==> src/rtl/swap_pkg.sv <==
// Shared definitions for the sequential XOR swap engine: FSM state codes and
// default operand/counter widths.
package swap_pkg;

    typedef logic [1:0] state_t;

    localparam state_t S_IDLE = 2'd0;
    localparam state_t S_X1   = 2'd1;
    localparam state_t S_X2   = 2'd2;
    localparam state_t S_X3   = 2'd3;

    localparam int DEF_WIDTH = 8;
    localparam int DEF_CNT_W = 16;

endpackage

==> src/rtl/xor_swap_seq.sv <==
// Multi-cycle register swap using a^=b, b^=a, a^=b on two working registers,
// with a start/busy/done handshake and a wrapping completed-swap counter.
module xor_swap_seq
    import swap_pkg::*;
#(
    parameter int WIDTH = DEF_WIDTH,
    parameter int CNT_W = DEF_CNT_W
) (
    input  logic             clk,
    input  logic             rst_n,
    input  logic             start,
    input  logic [WIDTH-1:0] a_in,
    input  logic [WIDTH-1:0] b_in,
    output logic             busy,
    output logic             done,
    output logic [WIDTH-1:0] a_out,
    output logic [WIDTH-1:0] b_out,
    output logic [CNT_W-1:0] swap_count
);

    localparam logic [CNT_W-1:0] CNT_ONE = 1;

    state_t           state, state_nxt;
    logic [WIDTH-1:0] ra, rb, x;
    logic             ld_in, ld_a, ld_b, fin;

    // The single shared XOR feeds every step.
    assign x = ra ^ rb;

    always_ff @(posedge clk) begin
        if (!rst_n) state <= S_IDLE;
        else        state <= state_nxt;
    end

    always_comb begin
        state_nxt = state;
        case (state)
            S_IDLE:  if (start) state_nxt = S_X1;
            S_X1:    state_nxt = S_X2;
            S_X2:    state_nxt = S_X3;
            S_X3:    state_nxt = S_IDLE;
            default: state_nxt = S_IDLE;
        endcase
    end

    always_comb begin
        busy  = (state != S_IDLE);
        ld_in = (state == S_IDLE) && start;
        ld_a  = (state == S_X1) || (state == S_X3);
        ld_b  = (state == S_X2);
        fin   = (state == S_X3);
    end

    always_ff @(posedge clk) begin
        if (!rst_n) begin
            ra         <= '0;
            rb         <= '0;
            a_out      <= '0;
            b_out      <= '0;
            done       <= 1'b0;
            swap_count <= '0;
        end else begin
            done <= 1'b0;
            if (ld_in) begin
                ra <= a_in;
                rb <= b_in;
            end
            if (ld_a) ra <= x;
            if (ld_b) rb <= x;
            // Outputs take the finished pair directly so intermediates never leak.
            if (fin) begin
                a_out      <= x;
                b_out      <= rb;
                done       <= 1'b1;
                swap_count <= swap_count + CNT_ONE;
            end
        end
    end

endmodule
==> config.mk <==
export PLATFORM = ihp-sg13g2
export DESIGN_NAME = xor_swap_seq
export DESIGN_NICKNAME = d
export VERILOG_FILES = /design/src/rtl/swap_pkg.sv /design/src/rtl/xor_swap_seq.sv
export SDC_FILE = /design/constraint.sdc
export NUM_CORES = 1
export LEC_CHECK = 0
export BUFFER_PORTS_ARGS = -buffer_cell sg13g2_buf_2
export CORE_MARGIN = 18
export CORE_UTILIZATION = 55
export CTS_BUF_LIST = sg13g2_buf_8 sg13g2_buf_16
export CTS_CLUSTER_DIAMETER = 80
export CTS_CLUSTER_SIZE = 8
export DETAILED_ROUTE_END_ITERATION = 7
export PLACE_DENSITY = 0.81
export REMOVE_ABC_BUFFERS = 1
export SYNTH_ARGS = -nofsm -noshare
export SYNTH_HDL_FRONTEND = slang
export SYNTH_SLANG_ARGS = --single-unit
==> constraint.sdc <==
create_clock -name clk -period 1.08 [get_ports clk]
set_input_delay 0.162 -clock clk [delete_from_list [all_inputs] [get_ports clk]]
set_output_delay 0.162 -clock clk [all_outputs]
set_load 0.1 [all_outputs]
Word-level counts from Yosys, hierarchy flattened
Cells that the tools add are included.
{"block": "word_totals", "mem_count": 0, "out_inout_bits": 34, "rom_bits": 0, "latchBits": 0, "ram_bits": 0, "register_bits": 51}
{"block": "op_classes", "eq_ne": 4, "shift": 0, "n_addsub": 1, "bitwise_logic": 1, "n_reduce_logical": 6, "magnitude_cmp": 0, "n_mul": 0, "n_div": 0, "n_mux": 7}
{"cell": "$mux W8", "n": 4}
{"cell": "$add A16 B1 Y16 const B", "n": 1}
{"cell": "$pmux W2 S4", "n": 1}
{"cell": "$xor A8 B8 Y8", "n": 1}
{"cell": "$reduce_bool A2 Y1", "n": 3}
{"cell": "$eq A2 B2 Y1 const B", "n": 2}
{"cell": "$eq A2 B1 Y1 const B", "n": 1}
{"cell": "$logic_not A2 Y1", "n": 1}
{"cell": "$mux W2", "n": 1}
{"cell": "$ne A2 B2 Y1 const B", "n": 1}
{"cell": "$logic_and A1 B1 Y1", "n": 1}
{"cell": "$logic_or A1 B1 Y1", "n": 1}
{"cell": "$mux W1", "n": 1}

Longest topological paths before layout
Gate-level depths: netlist of the first run.
{"block": "depth", "word_depth": 4, "ltp_mapped": 6}

Worst setup path after synthesis of the first run
OpenSTA, ideal clock, no wires.
{"block": "synth_path", "path_kind": "register to register", "from": "register swap_count[0]", "to": "register swap_count[15]", "arrival_ns": 1.202, "n_path_buf": 1, "setup_slack_ns": -0.248, "path_stages_with_launch": 6, "synth_period_minus_slack_ns": 1.328, "setup_time_ns": 0.126, "cell_sequence": "dfrbpq_1 -> and4_1 -> buf_2 -> and4_1 -> nand4_1 -> a21oi_1"}
{"block": "synth_between", "elab_chain_cells": 1}
{"item": "from (decl)", "line": "xor_swap_seq.sv:18", "text": "output logic [CNT_W-1:0] swap_count"}
{"item": "from (signal assigned)", "line": "xor_swap_seq.sv:75", "text": "swap_count <= swap_count + CNT_ONE;"}
{"item": "$add A16 B1 Y16", "line": "xor_swap_seq.sv:75"}
No other way between the ends.
A chain may end at the register's enable or synchronous reset.

Final worst setup path of the first run
{"block": "layout_path", "from": "register state[1]", "to": "register rb[3]"}
{"block": "layout_between", "elab_chain_cells": 3, "elab_cells_between_ends": 5, "cone_classes": "eq/ne: 1; mux: 1; reduce/logical: 3"}
{"item": "from (decl)", "line": "xor_swap_seq.sv:23", "text": "state_t state, state_nxt;"}
{"item": "from (signal assigned)", "line": "xor_swap_seq.sv:32", "text": "else state <= state_nxt;"}
{"item": "$logic_not A2 Y1", "line": "xor_swap_seq.sv:48", "text": "ld_in = (state == S_IDLE) && start;"}
{"item": "$logic_and A1 B1 Y1", "line": "xor_swap_seq.sv:48"}
{"item": "$reduce_bool A2 Y1 (no source line)"}
{"item": "to (signal assigned)", "line": "xor_swap_seq.sv:66", "text": "rb <= b_in;"}
{"item": "to (decl)", "line": "xor_swap_seq.sv:24", "text": "logic [WIDTH-1:0] ra, rb, x;"}
Parallel ways exist; a longest one is shown, timed or not.

==> summary.txt, run 1 <==
Status
  • Status: finished clean

Worst setup path
  • Worst r2r src: state[1]
  • Worst R2R Path Depth: 6
  • Cell with the most instances on the worst path: buf_2
  • Critical path's top delay family: buffers and inverters
  • Worst setup SP type: flip-flop
  • Crit-path max FO: 6
  • CP max stage cell: dfrbpq_1
  • Critical path data required time: 1.10 ns
  • Reg-to-reg endpoint: rb[3]
  • CP Class: reg -> reg
  • Worst path cell trace: buf_2 > nor2_1 > nor2_2 > buf_2 > o21ai_1 > a221oi_1
  • Crit. End Element: flip-flop
  • CP peak stage delay: ~0.22 ns
  • Crit path DAT: 1.04 ns
  • Worst setup path start: state[1]
  • CP bufs+invs: 2
  • Internal reg-to-reg setup slack: slightly above 0.06 ns

Clock tree
  • TritonCTS buffer count: 9
  • Total clock sinks: slightly above 50
  • H-tree Lvls: 3
  • Clock Path Buffers: 2
  • Clk pin slew, worst setup/hold paths: ~0.03 ns
  • Clk Latency, worst-skew pair: around 0.17 ns
  • Root Buffer: buf_8
  • CTS tree: built

Synth
  • Synth area leaders: dfrbpq_1, nand2_1, a21oi_1
  • Sequential-to-total area share from yosys stat: 0.5528
  • Cell variety after synth: 28
  • Synth warnings: 1
  • Syn avg cell area: ~17 um^2
  • Syn Inst Count: ~260
  • Leading area contributor after synthesis: dfrbpq_1
  • Prevailing post-synth register cell: dfrbpq_1
  • Post-synth top area share: 0.5528
  • Register bit total from synthesis: 51
  • Mapped Area: about 4500 um^2

Cells and area
  • Commonest non-fill, non-tap cell in the layout: buf_2
  • Synth-to-Final Area Change: 28.06%
  • Diodes inserted: 0
  • Share of cells above drive strength 1: 0.1965
  • Final instance area: slightly below 6000 um^2
  • FILL cells: between 300 and 400
  • Most frequent cells in the layout: buf_2, tiehi, dfrbpq_1
  • Fin nets: 413

Worst hold path
  • Hold wc startpoint: b_in[0]
  • Hold-critical path depth: 3
  • Worst hold path class: in -> reg
  • WHS Endpoint: rb[0]

Global routing
  • Global-route wire length before repair: ~13,000 um
  • Vias in the first global route: 2,207
  • Largest net degree at the start of global routing: 9
  • Initial antenna violation count: 0
  • GRT Residual Overflow: 0
  • All-Layer GR Usage: 0.07439

Power
  • Design Power: roughly 4.3 mW
  • Combinational Power Share: 0.102
  • Flop pwr share: 0.642
  • Clock power share: 0.256
  • Int Power: ~3.5 mW
  • Switching Share: 0.1852
  • NetSw: between 0.7 and 0.8 mW
  • Peak VDD IR: a little under 8 mV
  • Pwr dens: between 700 and 800 nW/um^2
  • Leak pwr: 157.9 nW

Timing
  • Final Max Slew Viols: 0
  • Clock Skew: approximately 0.0031 ns
  • Setup_tns: 0 ns
  • # setup viols final: 0
  • Final Hold Fails: 0
  • RSZ-0062 raised after global routing: yes
  • Max Fclk: approximately 1 GHz
  • Max-fanout violation count: 0
  • Worst rel slew slack: 0.9089
  • Fin crit period: roughly 1 ns
  • Least-Margin Pin Slew: roughly 0.23 ns
  • Final worst path period share: 0.9431

Route
  • First-pass iteration count of the detailed router: 4
  • Antenna Nets Post-Route: 0
  • Initial drt markers: 83
  • Final wirelength: 8599 um
  • Vias: about 2,200
  • Routed len/inst: between 20 and 25 um
  • Via-to-Cell Ratio: approximately 5.4
  • Post-route DRC: 0

Die
  • Number of I/O pins: 53
  • Std cell rows: 23
  • DIE WIDTH: approximately 130 um
  • Well Taps: 0
  • Die area: 16,040 um^2
  • Core Area: 7845 um^2
  • Die Ht: approximately 130 um
  • Starting Density: 0.5761

Placed design
  • Area after DPL: around 5500 um^2
  • IO Port Bufs: 52
  • Gpl congestion: about 0.49
  • DP Wirelength: 6633 um

Job
  • Max cap viols: 0
## power groups by stage
stage	Clock (mW)	Combinational (mW)	Sequential, mW
2_1_floorplan	0	0.211	2.79
3_3_place_gp	0	0.407	2.75
3_5_place_dp	0	0.419	2.75
4_1_cts	1.11	0.422	2.73
5_1_grt	1.18	0.467	2.74
6_report	1.09	0.432	2.73
## cells by family after synthesis
logic type | share of synthesized area
buf+inv | 0.03814
simple gates | 0.2015
compound gates | 0.1280
other cells | 0.001606
xor+xnor | 0.07387
mux | 0.004015
flops | 0.5528
## flip-flops by register name, indices dropped and copies added (netlist names)
name / cells
a_out: 8
b_out: 8
ra: 8
done: 1
state: 2
rb: 8
swap_count: 16
## Yosys cell counts (2+ instances only)
cell type	count
a21oi_1	32
a221oi_1	5
a22oi_1	7
and2_1	2
and3_1	4
and4_1	4
buf_1	8
buf_2	4
dfrbpq_1	51
inv_1	10
nand2_1	45
nand2b_1	3
nand3_1	6
nand3b_1	5
nand4_1	6
nor2_1	19
nor3_1	6
nor4_1	2
o21ai_1	14
xnor2_1	10
xor2_1	13
## worst max path at each step
stage                                end  cells past startpoint
after floorplan           swap_count[15]                      4
after global placement    swap_count[12]                      4
after detailed placement  swap_count[15]                      4
after CTS                 swap_count[15]                      4
after global routing       swap_count[9]                      6
final                              rb[3]                      6
## cell type report
type                    count  area, um^2  area share
repair buffers             83       771.1      0.1332
tie cells                  51       370.1     0.06395
clock inverters             5       27.22    0.004702
clock buffers               9       212.3     0.03668
flip-flops and latches     51        2500      0.4320
inverters                  10       54.43    0.009404
multi-input cells         188        1853      0.3201
## through the flow
step	instances	hold WS [ns]	utilization	setup slack [ns]
6_report	397	0.1668	0.7377	0.06149
5_1_grt	397	0.1711	0.7377	-0.03035
4_1_cts	393	0.1606	0.7317	0.01817
3_5_place_dp	379	0.2866	0.7012	0.02816
3_3_place_gp	379	0.2831	0.7012	0.07742
2_1_floorplan	300	0.2491	-	-0.2693
## repair_timing
| item | CTS | global route |
|---|---|---|
| setup endpoints to repair | 0 | 22 |
| setup buffers | 0 | 4 |
| gates resized for setup | 0 | 7 |
| hold buffers | 0 | 0 |
## per-layer routing
layer	global-route usage	routed length [um]	vias to the layer above
Metal5	0	2	-
Metal2	0.2048	4951	936
Metal4	0	228	2
Metal3	0.1055	3416	57
Metal1	-	-	1161
## tightest hold or removal path, stage by stage
cell,delay [ns]
buf_2,0.06
inv_1,0.03
a221oi_1,0.06
(Power assumes the default switching activity.)
==> inputs of run 2 (changes only) <==
- MAX_ROUTING_LAYER: not set -> Metal4
==> run 2 against run 1 <==
- global-route usage increased by 3.0 points
- critical path depth unchanged
- non-clock buffer count unchanged
- worst hold slack improved by 0.0012 ns
- utilization unchanged
- total power about the same
- fmax decreased by 0.22%
- highest routed layer is now Metal4
==> summary.txt, run 2 (synthesis gave the netlist of run 1 again) <==
Status
  • Status: finished clean

Worst setup path
  • CP Class: reg -> reg
  • CP peak stage delay: 0.22 ns (about the same)
  • Cell with the most instances on the worst path: buf_2
  • Crit. End Element: flip-flop
  • Critical path data required time: 1.10 ns (about the same)
  • Crit path DAT: 1.04 ns (about the same)
  • Crit-path max FO: 6 (unchanged)
  • Worst setup SP type: flip-flop
  • Worst path cell trace: buf_2 > nor2_1 > nor2_2 > buf_2 > o21ai_1 > a221oi_1
  • CP max stage cell: dfrbpq_1

Cells and area
  • Fin nets: 413 (unchanged)
  • Commonest non-fill, non-tap cell in the layout: buf_2
  • Share of cells above drive strength 1: 0.1965 (unchanged)
  • Max reg flops: 16 (unchanged)
  • Most frequent cells in the layout: buf_2, tiehi, dfrbpq_1
  • Synth-to-Final Area Change: 28.06% (unchanged)
  • Diodes inserted: 0 (unchanged)
  • FILL cells: 368 (unchanged)
  • Reg with most FFs: swap_count

Route
  • Antenna Nets Post-Route: 0 (unchanged)
  • Vias: 2,154 (-0.093%)
  • Final wirelength: 8587 um (-0.14%)
  • Initial drt markers: 81 (-2.4%)
  • Routed len/inst: 21.63 um (-0.14%)
  • Via-to-Cell Ratio: 5.426 (about the same)
  • First-pass iteration count of the detailed router: 4 (unchanged)
  • Post-route DRC: 0 (unchanged)

Die
  • Number of I/O pins: 53 (unchanged)
  • Die area: 16,040 um^2 (unchanged)
  • Starting Density: 0.5761 (unchanged)
  • DIE WIDTH: 126.7 um (unchanged)
  • Well Taps: 0 (unchanged)
  • Std cell rows: 23 (unchanged)
  • Die Ht: 126.7 um (unchanged)
  • Core Area: 7845 um^2 (unchanged)

Placed design
  • IO Port Bufs: 52 (unchanged)
  • Gpl congestion: 0.6011 (+24%)
  • DP Worst Slack: 0.02816 ns (unchanged)
  • DP Wirelength: 6633 um (unchanged)

Clock tree
  • Root Buffer: buf_8
  • Clk Latency, worst-skew pair: 0.17 ns (about the same)
  • TritonCTS buffer count: 9 (unchanged)
  • H-tree Lvls: 3 (unchanged)
  • Clk pin slew, worst setup/hold paths: 0.03 ns (about the same)
  • Clock Path Buffers: 2 (unchanged)
  • CTS tree: built
  • Total clock sinks: 51 (unchanged)

Timing
  • Fin crit period: 1.021 ns (+0.002270 ns)
  • Final Hold Fails: 0 (unchanged)
  • Max Fclk: 0.9796 GHz (-0.22%)
  • # setup viols final: 0 (unchanged)
  • Clock Skew: 0.002866 ns (-0.0002389 ns)
  • Worst rel slew slack: 0.9089 (about the same)
  • Hold_ws: 0.1680 ns (+0.001186 ns)
  • Max-fanout violation count: 0 (unchanged)
  • Least-Margin Pin Slew: 0.2284 ns (+0.0001247 ns)
  • Setup WS post-layout: 0.05922 ns (-0.002270 ns)
  • Final worst path period share: 0.9452 (+0.002102)
  • RSZ-0062 raised after global routing: yes
  • Final Max Slew Viols: 0 (unchanged)

Global routing
  • Initial antenna violation count: 0 (unchanged)
  • Largest net degree at the start of global routing: 9 (unchanged)
  • All-Layer GR Usage: 0.1039 (+0.02950)
  • Global-route wire length before repair: 13,360 um (+0.60%)
  • Vias in the first global route: 2,208 (+0.045%)
  • GRT Residual Overflow: 0 (unchanged)

Power
  • Peak VDD IR: 7.818 mV (-0.58%)
  • Leak pwr: 157.9 nW (unchanged)
  • Pwr dens: 734.6 nW/um^2 (about the same)

Job
  • Max cap viols: 0 (unchanged)

Worst hold path
  • Worst hold path class: in -> reg
## run 2: cell counts in the layout (fill, tap and decap cells not counted)
No cell type changed its count.
## run 2: metrics by stage
stage	instance area (um^2)	util	instances	TNS, ns	power (mW)
floorplan	4765	-	300	-2.462	3.006
finish	5788	0.7377	397	0	4.252
CTS	5741	0.7317	393	0	4.262
detailed placement	5501	0.7012	379	0	3.172
global route	5788	0.7377	397	-0.07776	4.388
global placement	5501	0.7012	379	0	3.156
## run 2: area by class of cell
type                            instances  area (um^2)  area share
Tie cell                               51        370.1     0.06395
Sequential cell                        51         2500      0.4320
Multi-Input combinational cell        188         1853      0.3201
Clock inverter                          5        27.22    0.004702
Clock buffer                            9        212.3     0.03668
Inverter                               10        54.43    0.009404
Timing Repair Buffer                   83        771.1      0.1332
## run 2: worst max-delay path, delay by kind of cell, from the launching register on
kind / cells / cell delay [ns]
buf+inv: 2 / 0.27
flops: 1 / 0.22
simple gates: 2 / 0.20
compound gates: 2 / 0.17
## run 2: what timing repair did
action	CTS	global route
gates resized for setup	0	7
endpoints found under the setup margin	0	23
endpoints found under the hold margin	0	0
setup buffers	0	4
hold buffers	0	0
## run 2: final timing paths
| kind | start | end | slack, ns | cells after the start |
|---|---|---|---|---|
| worst max-delay path | state[1] | rb[3] | 0.06 | 6 |
| worst min-delay path | b_in[0] | rb[0] | 0.17 | 3 |
| worst max register to register | state[1] | rb[3] | 0.06 | 6 |
| worst min register to register | b_out[3] | b_out[3] | 0.29 | 2 |
## run 2: power by group
group / internal, mW / switching [mW]
logic: 0.168 / 0.263
registers: 2.67 / 0.0624
clock network: 0.627 / 0.460
total: 3.47 / 0.785
## run 2: metal layers
layer	vias to the layer above	global-route usage	routed length (um)
Metal5	-	-	0
Metal2	938	0.2057	4872
Metal1	1159	-	-
Metal3	57	0.1055	3406
Metal4	0	0	308
==> inputs of run 3 (changes only) <==
- CORE_ASPECT_RATIO: not set -> 0.9
==> run 3 against run 2 <==
- flip-flop and latch count unchanged
- global-route usage increased by 0.40 points
- fmax up 2.6%
- sequential power is essentially flat
- non-clock buffer count is 6 higher
- critical path type unchanged
==> summary.txt, run 3 (synthesis gave the netlist of run 1 again) <==
Worst setup path
  • Critical path data required time: 1.13 ns (+0.03 ns)
  • Worst setup path start: state[1]
  • Worst r2r src: state[1]
  • CP Class: reg -> reg
  • Crit. End Element: flip-flop
  • CP max stage cell: dfrbpq_1
  • Crit path DAT: 1.05 ns (about the same)
  • Worst path cell trace: buf_1 > nor2b_2 > nand2_1 > a21o_1 > a21oi_1
  • CP peak stage delay: 0.22 ns (about the same)
  • Crit-path max FO: 8 (+2)
  • Worst setup SP type: flip-flop

Global routing
  • Largest net degree at the start of global routing: 9 (unchanged)
  • Vias in the first global route: 2,265 (+2.6%)
  • All-Layer GR Usage: 0.1079 (+0.004007)
  • GRT Residual Overflow: 0 (unchanged)
  • Global-route wire length before repair: 13,510 um (+1.2%)
  • Initial antenna violation count: 0 (unchanged)

Power
  • Leak pwr: 158.2 nW (+0.18%)
  • Int Power: 3.462 mW (-0.13%)
  • Pwr dens: 727.7 nW/um^2 (-0.94%)
  • Peak VDD IR: 7.526 mV (-3.7%)
  • Design Power: 4.246 mW (-0.13%)
  • Switching Share: 0.1847 (about the same)
  • Combinational Power Share: 0.099 (-0.002)
  • Clock power share: 0.257 (about the same)
  • NetSw: 0.7842 mW (-0.14%)
  • Flop pwr share: 0.644 (about the same)

Route
  • Initial drt markers: 140 (+73%)
  • Post-route DRC: 0 (unchanged)
  • First-pass iteration count of the detailed router: 4 (unchanged)
  • DR WL Metal4: 290 um (-5.8%)
  • Vias: 2,140 (-0.65%)
  • Via-to-Cell Ratio: 5.310 (-2.1%)
  • Routed len/inst: 20.77 um (-4.0%)
  • Wire length on Metal2: 4580 um (-6.0%)
  • Metal3 wire length: 3497 um (+2.7%)
  • Final wirelength: 8369 um (-2.5%)
  • Antenna Nets Post-Route: 0 (unchanged)

Cells and area
  • Diodes inserted: 0 (unchanged)
  • Commonest non-fill, non-tap cell in the layout: buf_2
  • Max reg flops: 16 (unchanged)
  • Share of cells above drive strength 1: 0.1836 (-0.01285)
  • Synth-to-Final Area Change: 29.10%
  • Fin nets: 419 (+1.5%)
  • Final std cells w/o fill: 403 (+1.5%)
  • Final instance area: 5835 um^2 (+0.81%)
  • Most frequent cells in the layout: buf_2, tiehi, dfrbpq_1
  • Reg with most FFs: swap_count

Clock tree
  • Root Buffer: buf_8
  • Clk Latency, worst-skew pair: 0.18 ns (about the same)
  • Clock Path Buffers: 2 (unchanged)
  • Total clock sinks: 51 (unchanged)
  • Hold Buf Count CTS: 0 (unchanged)
  • CTS tree: built
  • Clk pin slew, worst setup/hold paths: 0.03 ns (about the same)
  • TritonCTS buffer count: 9 (unchanged)
  • H-tree Lvls: 3 (unchanged)

Timing
  • Max-fanout violation count: 0 (unchanged)
  • Worst rel slew slack: 0.9111 (+0.002202)
  • Fin crit period: 0.9952 ns (-0.02554 ns)
  • Clock Skew: 0.003241 ns (+0.0003748 ns)
  • Least-Margin Pin Slew: 0.2229 ns (-0.005521 ns)
  • # setup viols final: 0 (unchanged)
  • Final Hold Fails: 0 (unchanged)
  • Final Max Slew Viols: 0 (unchanged)
  • Final worst path period share: 0.9215 (-0.02365)
  • Max Fclk: 1.005 GHz (+2.6%)

Job
  • Max cap viols: 0 (unchanged)

Placed design
  • IO Port Bufs: 52 (unchanged)
  • Gpl congestion: 0.6102 (+1.5%)
  • DP Wirelength: 6587 um (-0.70%)
  • Cells after DPL: 385 (+1.6%)
  • Area after DPL: 5545 um^2 (+0.79%)

Worst hold path
  • Hold wc startpoint: b_in[6]
  • Worst hold path class: in -> reg

Status
  • Status: finished clean

Die
  • Std cell rows: 22 (-4.3%)
  • Die area: 16,050 um^2 (about the same)
  • DIE WIDTH: 131.6 um (+3.9%)
  • Well Taps: 0 (unchanged)
  • Starting Density: 0.5719 (-0.004232)
  • Die Ht: 122 um (-3.7%)
  • Number of I/O pins: 53 (unchanged)
  • Core Area: 7904 um^2 (+0.74%)
run 3: cell count changes in the layout (fill, tap and decap cells not counted), sizes merged:
| cell | delta |
|---|---|
| buf | +6 |
run 3: power groups by stage:
stage | Clock, mW | Sequential (mW) | Combinational, mW
floorplan | 0 | 2.79 | 0.211
global placement | 0 | 2.75 | 0.408
detailed placement | 0 | 2.75 | 0.414
CTS | 1.12 | 2.73 | 0.417
global route | 1.18 | 2.74 | 0.466
finish | 1.09 | 2.73 | 0.422
run 3: layout make-up:
class                      instances  area (um^2)
timing repair buffer              89        818.3
tie                               51        370.1
clock buffer                       9        212.3
sequential                        51         2500
clock inverter                     5        27.22
inverter                          10        54.43
fill                             374         2068
multi-input combinational        188         1853
run 3: per-stage QoR:
| stage | setup WS (ns) | TNS (ns) | utilization | hold WS, ns |
|---|---|---|---|---|
| 2_1_floorplan | -0.2693 | -2.462 | - | 0.2491 |
| 3_3_place_gp | 0.08106 | 0 | 0.7016 | 0.2856 |
| 3_5_place_dp | 0.03633 | 0 | 0.7016 | 0.2917 |
| 4_1_cts | 0.02883 | 0 | 0.7319 | 0.1621 |
| 5_1_grt | -0.002799 | -0.002799 | 0.7383 | 0.1608 |
| 6_report | 0.08476 | 0 | 0.7383 | 0.1677 |
run 3: per-layer routing:
metal | share of wire | global-route usage | up-vias
Metal5 | 0 | - | -
Metal4 | 0.035 | 0.004686 | 0
Metal3 | 0.42 | 0.1087 | 50
Metal1 | - | - | 1175
Metal2 | 0.55 | 0.2099 | 915
run 3: final timing paths:
path         cells past startpoint        to  slack, ns
max                              5     rb[7]       0.08
min                              3     rb[6]       0.17
max reg2reg                      5     rb[7]       0.08
min reg2reg                      2  b_out[7]       0.30
run 3: timing repair:
item / 4_1_cts / 5_1_grt
resized for setup: 0 / 6
setup buffers: 0 / 4
endpoints found under the setup margin: 0 / 12
hold endpoints to repair: 0 / 0
run 3: worst max-delay path, delay by kind of cell, from the launching register on:
kind | cells | cell delay, ns
AO/OA/AOI/OAI | 2 | 0.21
buffers and inverters | 1 | 0.12
flip-flops | 1 | 0.22
AND/OR/NAND/NOR | 2 | 0.31
